===== src/rtl/grid_scan_reader_if.sv =====
// Pixel-side bus of grid_scan_reader: counts, syncs and live grids in,
// per-pixel cell attributes and delayed syncs out.
interface grid_scan_reader_if;
  logic [10:0]           hcount_in;
  logic [9:0]            vcount_in;
  logic                  hsync_in;
  logic                  vsync_in;
  logic                  blank_in;
  logic [7:0][12:0][3:0] object_grid_in;
  logic [5:0][3:0]       time_grid_in;
  logic                  in_grid_out;
  logic [3:0]            object_out;
  logic [4:0]            tile_x_out;
  logic [4:0]            tile_y_out;
  logic                  bar_out;
  logic                  hsync_out;
  logic                  vsync_out;
  logic                  blank_out;

  modport master (
    output hcount_in, vcount_in, hsync_in, vsync_in, blank_in,
           object_grid_in, time_grid_in,
    input  in_grid_out, object_out, tile_x_out, tile_y_out, bar_out,
           hsync_out, vsync_out, blank_out
  );

  modport slave (
    input  hcount_in, vcount_in, hsync_in, vsync_in, blank_in,
           object_grid_in, time_grid_in,
    output in_grid_out, object_out, tile_x_out, tile_y_out, bar_out,
           hsync_out, vsync_out, blank_out
  );
endinterface


===== src/rtl/grid_scan_reader.sv =====
// Maps each pixel to a cell of a frame-coherent grid snapshot through a
// fixed 3-stage pipeline; syncs are delayed to stay aligned.
module grid_scan_reader #(
  parameter logic [10:0] GRID_X0     = 11'd304,
  parameter logic [9:0]  GRID_Y0     = 10'd256,
  parameter logic [17:0] STATION_ROW = {6{3'd7}},
  parameter logic [23:0] STATION_COL = {4'd11, 4'd9, 4'd7, 4'd5, 4'd3, 4'd1}
) (
  input logic clk,
  input logic reset_n,
  grid_scan_reader_if.slave bus
);

  logic                  vs_prev_q;
  logic [7:0][12:0][3:0] snap_obj_q;
  logic [5:0][3:0]       snap_time_q;

  logic [11:0] hx_d;
  logic [10:0] vy_d;
  logic        inside_d;

  logic       inside1_q, hs1_q, vs1_q, bl1_q;
  logic [3:0] col1_q;
  logic [2:0] row1_q;
  logic [4:0] tx1_q, ty1_q;

  logic [3:0] code_d, t_d;
  logic       inside2_q, hs2_q, vs2_q, bl2_q;
  logic [3:0] code2_q, t2_q;
  logic [4:0] tx2_q, ty2_q;

  logic       bar_d;
  logic       in3_q, bar3_q, hs3_q, vs3_q, bl3_q;
  logic [3:0] obj3_q;
  logic [4:0] tx3_q, ty3_q;

  // Counts left of / above the grid wrap to huge values, so a single
  // unsigned range test on the offsets covers both sides of each axis.
  assign hx_d     = {1'b0, bus.hcount_in} - {1'b0, GRID_X0};
  assign vy_d     = {1'b0, bus.vcount_in} - {1'b0, GRID_Y0};
  assign inside_d = (hx_d < 12'd416) && (vy_d < 11'd256);

  always_comb begin
    code_d = '0;
    if (inside1_q && (col1_q < 4'd13))
      code_d = snap_obj_q[row1_q][col1_q];
    t_d = '0;
    // Descending scan lets the lowest-index station win a shared cell.
    for (int i = 5; i >= 0; i--) begin
      if (inside1_q && (row1_q == STATION_ROW[i*3 +: 3]) &&
          (col1_q == STATION_COL[i*4 +: 4]))
        t_d = snap_time_q[i];
    end
  end

  assign bar_d = inside2_q && (t2_q != 4'd0) && (ty2_q >= 5'd28) &&
                 ({1'b0, tx2_q} < {1'b0, t2_q, 1'b0});

  always_ff @(posedge clk or negedge reset_n) begin
    if (!reset_n) begin
      vs_prev_q   <= 1'b1;
      snap_obj_q  <= '0;
      snap_time_q <= '0;
    end else begin
      vs_prev_q <= bus.vsync_in;
      if (vs_prev_q && !bus.vsync_in) begin
        snap_obj_q  <= bus.object_grid_in;
        snap_time_q <= bus.time_grid_in;
      end
    end
  end

  always_ff @(posedge clk or negedge reset_n) begin
    if (!reset_n) begin
      inside1_q <= 1'b0;
      col1_q    <= '0;
      row1_q    <= '0;
      tx1_q     <= '0;
      ty1_q     <= '0;
      hs1_q     <= 1'b1;
      vs1_q     <= 1'b1;
      bl1_q     <= 1'b0;
      inside2_q <= 1'b0;
      code2_q   <= '0;
      t2_q      <= '0;
      tx2_q     <= '0;
      ty2_q     <= '0;
      hs2_q     <= 1'b1;
      vs2_q     <= 1'b1;
      bl2_q     <= 1'b0;
      in3_q     <= 1'b0;
      obj3_q    <= '0;
      tx3_q     <= '0;
      ty3_q     <= '0;
      bar3_q    <= 1'b0;
      hs3_q     <= 1'b1;
      vs3_q     <= 1'b1;
      bl3_q     <= 1'b0;
    end else begin
      inside1_q <= inside_d;
      col1_q    <= hx_d[8:5];
      row1_q    <= vy_d[7:5];
      tx1_q     <= hx_d[4:0];
      ty1_q     <= vy_d[4:0];
      hs1_q     <= bus.hsync_in;
      vs1_q     <= bus.vsync_in;
      bl1_q     <= bus.blank_in;

      inside2_q <= inside1_q;
      code2_q   <= code_d;
      t2_q      <= t_d;
      tx2_q     <= tx1_q;
      ty2_q     <= ty1_q;
      hs2_q     <= hs1_q;
      vs2_q     <= vs1_q;
      bl2_q     <= bl1_q;

      in3_q     <= inside2_q;
      obj3_q    <= inside2_q ? code2_q : 4'd0;
      tx3_q     <= inside2_q ? tx2_q : 5'd0;
      ty3_q     <= inside2_q ? ty2_q : 5'd0;
      bar3_q    <= bar_d;
      hs3_q     <= hs2_q;
      vs3_q     <= vs2_q;
      bl3_q     <= bl2_q;
    end
  end

  assign bus.in_grid_out = in3_q;
  assign bus.object_out  = obj3_q;
  assign bus.tile_x_out  = tx3_q;
  assign bus.tile_y_out  = ty3_q;
  assign bus.bar_out     = bar3_q;
  assign bus.hsync_out   = hs3_q;
  assign bus.vsync_out   = vs3_q;
  assign bus.blank_out   = bl3_q;

endmodule


===== src/flat_wrapper.sv =====
// flat-port wrapper written by rule: the top's interface ports become plain ports
module grid_scan_reader_flat 
#(
  parameter logic [10:0] GRID_X0     = 11'd304,
  parameter logic [9:0]  GRID_Y0     = 10'd256,
  parameter logic [17:0] STATION_ROW = {6{3'd7}},
  parameter logic [23:0] STATION_COL = {4'd11, 4'd9, 4'd7, 4'd5, 4'd3, 4'd1}
)
  (clk, reset_n, bus_hcount_in, bus_vcount_in, bus_hsync_in, bus_vsync_in, bus_blank_in, bus_object_grid_in, bus_time_grid_in, bus_in_grid_out, bus_object_out, bus_tile_x_out, bus_tile_y_out, bus_bar_out, bus_hsync_out, bus_vsync_out, bus_blank_out);
  grid_scan_reader_if bus_i ();
  input logic clk;
  input logic reset_n;
  input wire logic [$bits(bus_i.hcount_in)-1:0] bus_hcount_in;
  input wire logic [$bits(bus_i.vcount_in)-1:0] bus_vcount_in;
  input wire logic [$bits(bus_i.hsync_in)-1:0] bus_hsync_in;
  input wire logic [$bits(bus_i.vsync_in)-1:0] bus_vsync_in;
  input wire logic [$bits(bus_i.blank_in)-1:0] bus_blank_in;
  input wire logic [$bits(bus_i.object_grid_in)-1:0] bus_object_grid_in;
  input wire logic [$bits(bus_i.time_grid_in)-1:0] bus_time_grid_in;
  output wire logic [$bits(bus_i.in_grid_out)-1:0] bus_in_grid_out;
  output wire logic [$bits(bus_i.object_out)-1:0] bus_object_out;
  output wire logic [$bits(bus_i.tile_x_out)-1:0] bus_tile_x_out;
  output wire logic [$bits(bus_i.tile_y_out)-1:0] bus_tile_y_out;
  output wire logic [$bits(bus_i.bar_out)-1:0] bus_bar_out;
  output wire logic [$bits(bus_i.hsync_out)-1:0] bus_hsync_out;
  output wire logic [$bits(bus_i.vsync_out)-1:0] bus_vsync_out;
  output wire logic [$bits(bus_i.blank_out)-1:0] bus_blank_out;
  assign bus_i.hcount_in = bus_hcount_in;
  assign bus_i.vcount_in = bus_vcount_in;
  assign bus_i.hsync_in = bus_hsync_in;
  assign bus_i.vsync_in = bus_vsync_in;
  assign bus_i.blank_in = bus_blank_in;
  assign bus_i.object_grid_in = bus_object_grid_in;
  assign bus_i.time_grid_in = bus_time_grid_in;
  assign bus_in_grid_out = bus_i.in_grid_out;
  assign bus_object_out = bus_i.object_out;
  assign bus_tile_x_out = bus_i.tile_x_out;
  assign bus_tile_y_out = bus_i.tile_y_out;
  assign bus_bar_out = bus_i.bar_out;
  assign bus_hsync_out = bus_i.hsync_out;
  assign bus_vsync_out = bus_i.vsync_out;
  assign bus_blank_out = bus_i.blank_out;
  grid_scan_reader #(.GRID_X0(GRID_X0), .GRID_Y0(GRID_Y0), .STATION_ROW(STATION_ROW), .STATION_COL(STATION_COL)) u_core (.clk(clk), .reset_n(reset_n), .bus(bus_i));
endmodule

===== config.mk =====
export PLATFORM = ihp-sg13g2
export DESIGN_NAME = grid_scan_reader_flat
export DESIGN_NICKNAME = d
export VERILOG_FILES = /design/src/rtl/grid_scan_reader_if.sv /design/src/rtl/grid_scan_reader.sv /design/src/flat_wrapper.sv
export SDC_FILE = /design/constraint.sdc
export NUM_CORES = 1
export LEC_CHECK = 0
export BUFFER_PORTS_ARGS = -buffer_cell sg13g2_buf_2
export CORE_MARGIN = 20
export CORE_UTILIZATION = 50
export DETAILED_ROUTE_END_ITERATION = 8
export GPL_ROUTABILITY_DRIVEN = 0
export PLACE_DENSITY = 0.78
export SLEW_MARGIN = 20
export SYNTH_ARGS = -nofsm -noshare
export SYNTH_HDL_FRONTEND = slang
export SYNTH_SLANG_ARGS = --single-unit

===== constraint.sdc =====
create_clock -name clk -period 1.2 [get_ports clk]
set_input_delay 0.24 -clock clk [delete_from_list [all_inputs] [get_ports clk]]
set_output_delay 0.24 -clock clk [all_outputs]
set_load 0.02 [all_outputs]

* Word-level counts from Yosys, hierarchy flattened
Index checks and enable logic that the tools add are counted.
** Storage, ports and cells
- Flip-flop bits (word level) :: 502
- Output and inout port bits :: 19
- Word-level logic and storage cells :: 179
** Cells by class
- Add/sub/neg operators :: 2
- Order comparisons :: 7
- Equal/unequal tests :: 7
- Multiplexer cells :: 14
- Reduce and logical (&&, ||, !) cells :: 15
** Operators by type and width (number)
- 52-bit binary-select mux with 3-bit select :: 1
- 52-bit 2-to-1 mux :: 1
- 4-bit 2-to-1 mux :: 9
- 4-bit binary-select mux with 4-bit select :: 1
- 1-bit logical AND :: 13
- 12-bit by 9-bit less-than comparator with 1-bit output (second input constant) :: 1
- 11-bit by 9-bit subtractor with 12-bit output (second input constant) :: 1
- 11-bit by 9-bit less-than comparator with 1-bit output (second input constant) :: 1
- 10-bit by 9-bit subtractor with 11-bit output (second input constant) :: 1
- 5-bit 2-to-1 mux :: 2
- 4-bit by 3-bit equality test with 1-bit output (second input constant) :: 2
- 4-bit equality test (second input constant) :: 2
- 5-bit >= comparator (second input constant) :: 1
- 4-bit by 5-bit less-than comparator with 1-bit output (second input constant) :: 1
- 5-bit less-than comparator :: 1
- 4-bit by 1-bit equality test with 1-bit output (second input constant) :: 1
- 4-bit by 2-bit equality test with 1-bit output (second input constant) :: 1
- 3-bit by 4-bit less-than comparator with 1-bit output (second input constant) :: 1
- 4-bit less-than comparator (second input constant) :: 1
- 4-bit nonzero test :: 1
- 3-bit equality test (second input constant) :: 1
- 1-bit logical NOT :: 1

* Longest topological paths before layout
Gate-level depths: netlist (run 1).
- Word-level depth :: 9
- Gate-level depth with buffers :: 10
- Depth with buffers taken out :: 6

* Worst setup path after synthesis (run 1)
Ideal clock, no wire load.
- Kind :: reg-to-reg
- Start :: reg u_core.row1_q[2]
- End :: reg u_core.code2_q[2]
- Library setup time :: 125 ps
- Arrival time :: 1112 ps
- Path slack :: -37 ps
- Stages on the path, launching flop included :: 8
- Path buffers :: 2
- Cells stage by stage :: dfrbpq_1 > buf_8 > buf_4 > mux4_1 > mux4_1 > nor2b_1 > nor4_1 > o21ai_1
** Between the ends
- Word-level cells in the longest chain between the ends :: 5
** RTL lines
- start, declared :: line grid_scan_reader.sv:24 : logic [2:0] row1_q;
- start signal, assigned :: line grid_scan_reader.sv:102 : row1_q <= vy_d[7:5];
- 52-bit binary-select mux with 3-bit select :: line grid_scan_reader.sv:46 : code_d = snap_obj_q[row1_q][col1_q];
- 52-bit 2-to-1 mux (implied by the code) :: line grid_scan_reader.sv:46
- 4-bit binary-select mux with 4-bit select :: line grid_scan_reader.sv:46
- 4-bit 2-to-1 mux (implied by the code) :: line grid_scan_reader.sv:46
- 4-bit 2-to-1 mux :: line grid_scan_reader.sv:45 : if (inside1_q && (col1_q < 4'd13))
- via u_core.code_d[2] :: line grid_scan_reader.sv:27 : logic [3:0] code_d, t_d;
- end signal, assigned :: line grid_scan_reader.sv:110 : code2_q <= code_d;
- end, declared :: line grid_scan_reader.sv:29 : logic [3:0] code2_q, t2_q;
The timed path passes the listed nets, and every way through them passes these cells. The select of a mux whose other input is x is not followed.
A chain may end at the register's enable or synchronous reset.

* Final worst setup path (run 1)
- Start :: reg u_core.row1_q[2]
- End :: reg u_core.code2_q[1]
Same word-level chain as after synthesis.

==> impl_metrics.yaml, run 1 <==
logic_synthesis:
  ys_warn_count: 1
  ys_top_cells_by_area: "dfrbpq_1 60%, mux2_1 24%, mux4_1 7.5%, buf_2 1.0%, buf_8 1.0%"
  ys_ff_latch: 502
  synth_nets: 1903
  ys_types: 31
  synth.largest_area_cell: "dfrbpq_1"
  avgSynthCellArea_um2: 28.3
  synth-seq-area-share_pct: 60.5
  netlist_area_um2: 40700
  yosys.area.top_type_share_pct: 60.5
  netlist_instances: 1437
clock_network:
  cts.clk_slew.worst_paths_ns: 0.02
  cts_tree: "done"
  cts-htree-levels: 4
  clockBufferDepth: 3
  root_buffer: "buf_16"
  cts_inserted_buffers: 80
  clk-insertion-delay-late_ns: 0.32
  cts_sinks: 502
route:
  dr_wl_metal3_mm: 47.1
  drtIter0Drc: 799
  ant_nets: 0
  avgRoutedWirePerCell_um: 44.4
  wl_metal2_mm: 51.2
  wl_metal4_mm: 1.54
  vias: 14900
  first_pass_iters: 5
  wl_mm: 99.9
  vias_per_cell: 6.61
  drc: 0
job:
  max_cap_violations: 0
cells_and_area:
  final_cell_mix: "556 x buf_2, 527 x mux2_1, 499 x dfrbpq_1"
  drive_above_1_share_pct: 34.6
  antennaDiodeCount: 0
  final_util_pct: 65.6
  instances_no_fill: 2253
  fin_area_um2: 52200
  areaGrowthSynthToFinish_pct: 28.4
  regArea_um2: 24600
  final_common_cell: "buf_2"
  fillers: 3325
  nets: 2719
  multi_input_area_um2: 14700
power:
  ir_drop_mv: 9.83
  fin_total_pwr_mw: 45.5
  power_leakage_nw: 2240
  intPower_mw: 37.8
  clock_power_share_pct: 32.5
  swShare_pct: 16.9
  switching_power_mw: 7.71
  p_comb_share_pct: 10.6
  p_seq_share_pct: 56.9
  powerDensity_nw_per_um2: 872
timing:
  min_period_ns: 1.48
  setup_slack_ns: -0.277
  timing.fmax_mhz: 677
  drv_slew: 0
  tns_ns: -1.36
  hold-worst-slack_ns: 0.0500
  post-route-period-util_pct: 123
  grt_setup_unrepaired: "yes"
  skew_ns: 0.00621
  worstMarginPinSlew_ns: 0.317
  setup_viol: 8
  hold_viol_final: 0
  slew_headroom_pct: 87.3
  drv_fanout: 1
setup_path:
  crit_arrival_ns: 1.67
  crit_type: "reg -> reg"
  required_ns: 1.39
  cp-end-kind: "flip-flop"
  critPathMaxFanout: 8
  startpoint_type: "flip-flop"
die:
  die_height_um: 325
  pin_count: 485
  start_util_pct: 51.1
  dieArea_um2: 106000
  n_tap_cell: 0
  std_cell_rows: 74
  chipWidth_um: 325
  coreArea_um2: 79600
hold_path:
  hp-class: "in -> reg"
placed_design:
  hpwlAfterDp_mm: 80.4
  dp_cells: 2140
  post-place-ws_ns: -0.603
  post_dp_cell_area_um2: 47500
  portBuffers: 484
run_status:
  status: "complete, but fails checks"
  violations: "fanout limit, setup timing"
global_route:
  grt_max_degree: 17
  antenna_found_initial: 0
  track_usage_pct: 12.0
  grt_overflow: 0
  grt_pass1_vias: 16600
  grt_pass1_wl_mm: 141
worst max-delay path, stage by stage, from the launching register on:
cell      delay (ns)
dfrbpq_2        0.22
buf_16          0.11
buf_8           0.07
buf_8           0.07
buf_1           0.09
mux4_1          0.30
a22oi_1         0.10
nand3_1         0.11
buf_4           0.11
a22oi_1         0.09
o21ai_1         0.07
area by class of cell:
class / instances / share of cell area, %
flip-flops and latches: 502 / 47.1
multi-input cells: 814 / 28.1
repair buffers: 841 / 17.6
clock buffers: 81 / 7.04
inverters: 14 / 0.146
clock inverters: 1 / 0.0139
per-layer routing:
metal / up-vias / global-route usage, % / part of all wire, %
Metal1: 7435 / - / -
Metal2: 7199 / 28.1 / 51
Metal3: 247 / 20.5 / 47
Metal4: 2 / 0.136 / 1.5
Metal5: - / 0 / 0.050
power by group through the flow:
stage / logic (mW) / clock network (mW) / registers, mW
after floorplan: 2.83 / 0 / 25.6
final: 4.84 / 14.8 / 25.9
after CTS: 4.79 / 14.8 / 25.9
after detailed placement: 4.61 / 0 / 26.0
after global placement: 4.52 / 0 / 26.0
after global routing: 5.16 / 15.3 / 26.0
worst paths after layout:
check	start	endpoint	slack, ns	depth (start not counted)
min in group asynchronous	reset_n	u_core.snap_obj_q[274]	0.22	2
hold reg to reg	u_core.bl1_q	u_core.bl2_q	0.19	0
max in group asynchronous	reset_n	u_core.snap_time_q[15]	0.46	4
hold / removal	bus_vcount_in[5]	u_core.row1_q[0]	0.05	1
setup / recovery	u_core.row1_q[2]	u_core.code2_q[1]	-0.28	10
setup reg to reg	u_core.row1_q[2]	u_core.code2_q[1]	-0.28	10
flip-flops by register name, indices dropped and copies added (netlist names), 5 cells and up:
| signal | flops |
|---|---|
| u_core.ty2_q | 5 |
| u_core.tx2_q | 5 |
| u_core.tx1_q | 5 |
| u_core.snap_time_q | 24 |
| u_core.bus.tile_x_out | 5 |
| u_core.ty1_q | 5 |
| u_core.snap_obj_q | 416 |
| u_core.bus.tile_y_out | 5 |
cell usage after synthesis:
cell      number
buf_16         5
nor4_1         8
and2_1        24
buf_1         24
or4_1          7
mux4_1        80
a21oi_1        9
nand2b_1      10
mux2_1       527
buf_2         47
buf_8         18
nand2_1       20
o21ai_1       22
buf_4         13
or2_1          1
dfrbpq_1     502
a221oi_1       1
or3_1          1
and4_1         1
nor3_1         6
nand3b_1       1
xor2_1         4
nor2_1        36
nand4_1        7
nand2b_2       1
inv_1         14
a22oi_1       27
nor2b_1       10
nor2b_2        1
nand3_1        9
xnor2_1        1
cells by family after synthesis:
| family | synth area share, % |
|---|---|
| buffers and inverters | 3.73 |
| muxes | 31.0 |
| DFF | 60.5 |
| xor gates and xnor gates | 0.178 |
| and+or+nand+nor | 3.15 |
| AOI/OAI and AO/OA | 1.45 |
what timing repair did:
| action | 4_1_cts | 5_1_grt |
|---|---|---|
| pin swaps | 30 | 15 |
| endpoints found under the hold margin | 13 | 0 |
| gates resized for setup | 76 | 31 |
| endpoints found under the setup margin | 215 | 188 |
| setup buffers | 11 | 8 |
| hold buffers | 13 | 0 |
(Power assumes the default switching activity.)
==> run 2: changes to the inputs <==
--- a/config.mk
+++ b/config.mk
@@ -8,2 +8,3 @@
 export BUFFER_PORTS_ARGS = -buffer_cell sg13g2_buf_2
+export CORE_ASPECT_RATIO = 1.2
 export CORE_MARGIN = 20
==> constraint.sdc (replaced) <==
create_clock -name clk -period 1.2 [get_ports clk]
set_input_delay 0.18 -clock clk [delete_from_list [all_inputs] [get_ports clk]]
set_output_delay 0.18 -clock clk [all_outputs]
set_load 0.02 [all_outputs]
==> run 2 against run 1 <==
Compared with the run above: the flow still finishes with violations (fanout limit, setup timing); sequential share of layout area is 0.14 points higher; critical path depth stayed put; maximum frequency is 1.1% lower; power is 0.27% lower; clock skew hardly changed; non-clock buffer count is 4 lower; routed wire length is 2.7% lower; first-iteration DRC count is 24% lower; critical endpoint is now u_core.code2_q[0]; largest cell class unchanged; largest power group unchanged; highest routed layer unchanged.
==> impl_metrics.yaml, run 2 (synthesized netlist as in run 1, its figures left out) <==
power:
  powerDensity_nw_per_um2: 872
  swShare_pct: 16.8
  p_seq_share_pct: 57.0
  intPower_mw: 37.8
  p_comb_share_pct: 10.5
  switching_power_mw: 7.64
  clock_power_share_pct: 32.5
  ir_drop_mv: 14.7
  power_leakage_nw: 2260
  fin_total_pwr_mw: 45.4
timing:
  drv_fanout: 1
  setup_viol: 8
  grt_setup_unrepaired: "yes"
  post-route-period-util_pct: 125
  timing.fmax_mhz: 669
  worstMarginPinSlew_ns: 0.283
  hold_viol_final: 0
  drv_slew: 0
  min_period_ns: 1.49
  setup_slack_ns: -0.294
  tns_ns: -1.65
  skew_ns: 0.00621
  slew_headroom_pct: 88.7
placed_design:
  portBuffers: 484
  dp_cells: 2132
  post-place-ws_ns: -0.358
  hpwlAfterDp_mm: 79.2
  post_dp_cell_area_um2: 47500
setup_path:
  rrSetupSlack_ns: -0.29
  r2r-start: "u_core.row1_q[2]"
  crit_arrival_ns: 1.68
  r2r-end: "u_core.code2_q[0]"
  cp-end-kind: "flip-flop"
  r2r_cells: 10
  startpoint_type: "flip-flop"
  required_ns: 1.39
  crit_type: "reg -> reg"
  critPathMaxFanout: 6
clock_network:
  cts-htree-levels: 4
  cts_tree: "done"
  clk-insertion-delay-late_ns: 0.32
  cts_inserted_buffers: 80
  clockBufferDepth: 3
  root_buffer: "buf_16"
  cts.clk_slew.worst_paths_ns: 0.02
  cts_sinks: 502
cells_and_area:
  drive_above_1_share_pct: 34.0
  top_regs: "u_core.snap_obj_q: 416 flops, u_core.snap_time_q: 24 flops"
  largest_reg_flops: 416
  final_common_cell: "buf_2"
  final_cell_mix: "561 x buf_2, 526 x mux2_1, 502 x dfrbpq_1"
  regMostFlops: "u_core.snap_obj_q"
  areaGrowthSynthToFinish_pct: 28.0
  antennaDiodeCount: 0
  nets: 2715
  instances_no_fill: 2249
  fin_area_um2: 52100
route:
  drtIter0Drc: 610
  wl_metal4_um: 634
  first_pass_iters: 4
  ant_nets: 0
  avgRoutedWirePerCell_um: 43.2
  wl_metal2_mm: 46.5
  wl_mm: 97.2
  dr_wl_metal3_mm: 50.0
  vias_per_cell: 6.41
  drc: 0
  vias: 14400
global_route:
  grt_max_degree: 17
  antenna_found_initial: 0
  track_usage_pct: 11.7
  grt-busiest-layer: "Metal2"
  use_metal3_pct: 21.6
  grtUsagemetal2_pct: 25.5
  grt_util_metal4_pct: 0.0324
  grt_pass1_vias: 16600
  grt_pass1_wl_mm: 137
  grt_overflow: 0
hold_path:
  holdPathStages: 2
  hp-class: "in -> reg"
  worst_hold_path.endpoint: "u_core.snap_obj_q[143]"
  hp-start: "bus_object_grid_in[143]"
job:
  max_cap_violations: 0
die:
  std_cell_rows: 81
  die_height_um: 352
  start_util_pct: 51.1
  coreArea_um2: 79700
  pin_count: 485
  chipWidth_um: 300
  dieArea_um2: 106000
  n_tap_cell: 0
run_status:
  violations: "fanout limit, setup timing"
  status: "complete, but fails checks"
run 2: changes by cell type in the layout (fill, tap and decap cells not counted), sizes merged:
cell / change
buf: -11
dlygate4sd3: +7
run 2: timing repair:
item                       CTS  global route
pin swaps                   13            22
setup endpoints to repair    8            73
hold endpoints to repair    19             1
hold buffers                19             1
setup buffers                8             8
gates resized for setup     19            21
run 2: power groups by stage:
stage	Clock [mW]	Combinational [mW]	Sequential, mW
final	14.8	4.77	25.9
after global routing	15.3	5.08	26.0
after CTS	14.8	4.73	25.9
after global placement	0	4.49	26.0
after detailed placement	0	4.59	26.0
after floorplan	0	2.83	25.6
run 2: layout make-up:
| type | count | area (µm²) |
|---|---|---|
| multi-input cells | 814 | 14600 |
| clock inverters | 1 | 7.26 |
| flip-flops and latches | 502 | 24600 |
| repair buffers | 837 | 9050 |
| inverters | 14 | 76.2 |
| clock buffers | 81 | 3670 |
| fillers | 3294 | 27600 |
run 2: worst max-delay path, stage by stage (launching register included):
cell and delay [ns]:
dfrbpq_1 0.18, buf_8 0.09, buf_8 0.08, buf_16 0.07
buf_16 0.07, mux4_1 0.26, a22oi_1 0.12, a21oi_2 0.09
or4_1 0.26, nand3_1 0.07, a21oi_1 0.08
run 2: per-stage QoR:
stage,hold slack (ns),utilization (%)
2_1_floorplan,0.184,-
3_3_place_gp,0.184,59.6
3_5_place_dp,0.184,59.7
4_1_cts,0.000785,65.1
5_1_grt,0.000886,65.3
6_report,0.0526,65.3
run 2: routing by layer:
layer	vias up	share of wire, %
Metal3	129	51
Metal4	4	0.65
Metal2	6886	48
Metal1	7400	-
Metal5	-	0.042
run 2: worst max-delay path by stage:
stage	end	startpoint	slack, ns	depth (start not counted)
floorplan	u_core.code2_q[2]	u_core.row1_q[2]	-0.008	8
detailed placement	u_core.code2_q[2]	u_core.row1_q[2]	-0.36	10
CTS	u_core.code2_q[3]	u_core.row1_q[2]	-0.28	11
finish	u_core.code2_q[0]	u_core.row1_q[2]	-0.29	10
global placement	u_core.code2_q[3]	u_core.row1_q[2]	-0.31	10
global route	u_core.code2_q[3]	u_core.row1_q[2]	-0.36	11
==> run 3: changes to the inputs <==
Settings changed: ABC_AREA set to 1, CORE_UTILIZATION 50 to 51, PLACE_DENSITY 0.78 to 0.79.
==> run 3 against run 2 <==
Compared with the run above: the flow still finishes with violations (fanout limit, setup timing); sequential power barely moved; global-route usage is 1.8 points higher; sequential share of layout area shrank 4.5 points; synthesized cell count rose by 63%; worst hold slack lost 0.016 ns; final area rose by 11%; routed wire length is 24% higher; power grew 1.3%; largest power group unchanged.
==> impl_metrics.yaml, run 3 <==
run_status:
  status: "complete, but fails checks"
  violations: "fanout limit, setup timing"
cells_and_area:
  final_common_cell: "buf_2"
  areaGrowthSynthToFinish_pct: 32.3
  regMostFlops: "u_core.snap_obj_q"
  nets: 3794
  antennaDiodeCount: 0
  final_cell_mix: "593 x buf_2, 500 x dfrbpq_1, 351 x nand2_1"
  largest_reg_flops: 416
  drive_above_1_share_pct: 26.1
  fillers: 3559
  top_regs: "u_core.snap_obj_q: 416 flops, u_core.snap_time_q: 24 flops"
hold_path:
  holdPathStages: 3
  hp-start: "bus_object_grid_in[196]"
  hp-class: "in -> reg"
  worst_hold_path.endpoint: "u_core.snap_obj_q[196]"
route:
  wl_mm: 120
  ant_nets: 0
  drtIter0Drc: 1272
  first_pass_iters: 5
  vias: 20500
  avgRoutedWirePerCell_um: 36.1
  drc: 0
  vias_per_cell: 6.17
timing:
  hold-worst-slack_ns: 0.0363
  min_period_ns: 1.45
  setup_slack_ns: -0.247
  drv_slew: 0
  post-route-period-util_pct: 121
  worstMarginPinSlew_ns: 0.270
  timing.fmax_mhz: 691
  skew_ns: 0.00678
  slew_headroom_pct: 89.2
  hold_viol_final: 0
  grt_setup_unrepaired: "yes"
  setup_viol: 8
  drv_fanout: 1
  tns_ns: -1.76
logic_synthesis:
  synth.largest_area_cell: "dfrbpq_1"
  netlist_instances: 2337
  ys_top_cells_by_area: "dfrbpq_1 57%, mux2_1 12%, nand2_1 6.1%, nand3_1 4.9%, o21ai_1 4.6%"
  synthTopCellsByCount: "502 x dfrbpq_1, 363 x nand2_1, 288 x mux2_1"
  synth_compound_area_share_pct: 6.92
  avgSynthCellArea_um2: 18.6
  ys_types: 27
  netlist_area_um2: 43500
  synthSimpleGateAreaFrac_pct: 16.6
  ys_warn_count: 1
  yosysMostFrequentCell: "dfrbpq_1"
  synth_nets: 2803
  yosys.area.top_type_share_pct: 56.5
  synthMuxAreaShare_pct: 12.0
  synthFlopType: "dfrbpq_1"
  ys_ff_latch: 502
  synth-seq-area-share_pct: 56.5
  synth_comb_area_leader: "simple AND/OR/NAND/NOR gates"
  synthXorXnorAreaFrac_pct: 0.133
power:
  ir_drop_mv: 40.9
  power_leakage_nw: 2190
  powerDensity_nw_per_um2: 799
die:
  std_cell_rows: 83
  die_height_um: 360
  dieArea_um2: 110000
  coreArea_um2: 83600
  pin_count: 485
  chipWidth_um: 307
  n_tap_cell: 0
  start_util_pct: 52.1
setup_path:
  r2r-end: "u_core.code2_q[0]"
  critPathLaunch: "u_core.row1_q[2]"
  crit_arrival_ns: 1.65
  critPathMaxFanout: 8
  worstPathCellList: "buf_16, inv_16, buf_16, buf_8, o21ai_1, nand3_1, nor2b_2, nor2_2, nand2_1, nand2_1, nand2_1, nor2_1, nor2b_1"
  rrSetupSlack_ns: -0.25
  cp_num_buf_inv: 4
  critPathSlowestCell: "dfrbpq_2"
  startpoint_type: "flip-flop"
  crit_family: "simple AND/OR/NAND/NOR gates"
  cp-end-kind: "flip-flop"
  crit_type: "reg -> reg"
  cpMostUsedCell: "nand2_1"
  r2r_cells: 13
  cpPeakStageDelay_ns: 0.21
  required_ns: 1.41
  r2r-start: "u_core.row1_q[2]"
clock_network:
  cts_tree: "done"
  cts_sinks: 502
  root_buffer: "buf_16"
  cts.clk_slew.worst_paths_ns: 0.02
  cts-htree-levels: 4
  cts_inserted_buffers: 80
  clockBufferDepth: 3
  clk-insertion-delay-late_ns: 0.32
job:
  max_cap_violations: 0
global_route:
  grt_pass1_wl_mm: 168
  track_usage_pct: 13.6
  grt_max_degree: 17
  grt_overflow: 0
  grt_pass1_vias: 21300
  antenna_found_initial: 0
placed_design:
  portBuffers: 484
  hpwlAfterDp_mm: 92.8
run 3: cell count changes after synthesis, sizes merged, moves of 23 or more:
cell	previous run	this run
nor2b	11	34
nand2	20	366
mux4	80	0
buf	107	160
nand2b	11	192
inv	14	182
a21oi	9	92
and2	24	0
mux2	527	288
o21ai	22	222
nand3	9	234
run 3: kinds of logic (layout without fill, tap and decap cells):
logic type | after synthesis | count (layout)
buffers and inverters | 342 | 1333
DFF | 502 | 502
muxes | 288 | 288
AOI/OAI and AO/OA | 329 | 329
xor gates and xnor gates | 4 | 4
and+or+nand+nor | 872 | 872
run 3: how the worst max path moves through the flow:
stage,slack (ns),to,cells past startpoint
final,-0.25,u_core.code2_q[0],13
after global routing,-0.34,u_core.code2_q[2],14
after CTS,-0.25,u_core.code2_q[3],14
after detailed placement,-0.38,u_core.code2_q[1],15
after global placement,-0.36,u_core.code2_q[1],16
after floorplan,0.08,u_core.code2_q[3],13
run 3: through the flow:
step           setup WS, ns  instance area [µm²]  cells  total power, mW  utilization, %
6_report             -0.247                57600   3328             46.0            68.9
2_1_floorplan        0.0801                43500   2337             28.3               -
4_1_cts              -0.252                56600   3282             45.7            67.8
3_5_place_dp         -0.378                50800   3086             30.6            60.8
3_3_place_gp         -0.360                50800   3083             30.4            60.8
5_1_grt              -0.335                57600   3328             47.1            68.9
run 3: worst register-to-register path, stage delays in order (launching register included):
cell and delay, ns:
dfrbpq_2 0.21, buf_16 0.10, inv_16 0.04, buf_16 0.08, buf_8 0.09, o21ai_1 0.19
nand3_1 0.15, nor2b_2 0.12, nor2_2 0.08, nand2_1 0.07, nand2_1 0.04, nand2_1 0.06
nor2_1 0.07, nor2b_1 0.04
run 3: what timing repair did:
action / 4_1_cts / 5_1_grt
setup endpoints to repair: 8 / 17
pin swaps: 31 / 31
hold buffers: 114 / 45
resized for setup: 46 / 40
hold endpoints to repair: 113 / 45
setup buffers: 5 / 2
run 3: layer usage:
layer	track usage [%]	up-vias	part of all wire [%]	wire, µm
Metal5	0.0528	-	0.14	166
Metal4	0.0935	12	3.3	3910
Metal1	-	10100	-	-
Metal3	24.2	677	49	59100
Metal2	30.5	9715	47	57000
run 3: report_power, final:
group          internal (mW)  switching, mW
sequential              24.9          0.744
combinational           2.95           2.50
clock                   9.81           5.08
run 3: layout make-up:
class                   instances  area (µm²)  area share [%]
repair buffers               1069       12600            21.9
clock buffers                  81        3670            6.38
flip-flops and latches        502       24600            42.7
clock inverters                 1        7.26          0.0126
multi-input cells            1493       15700            27.2
inverters                     182        1050            1.81
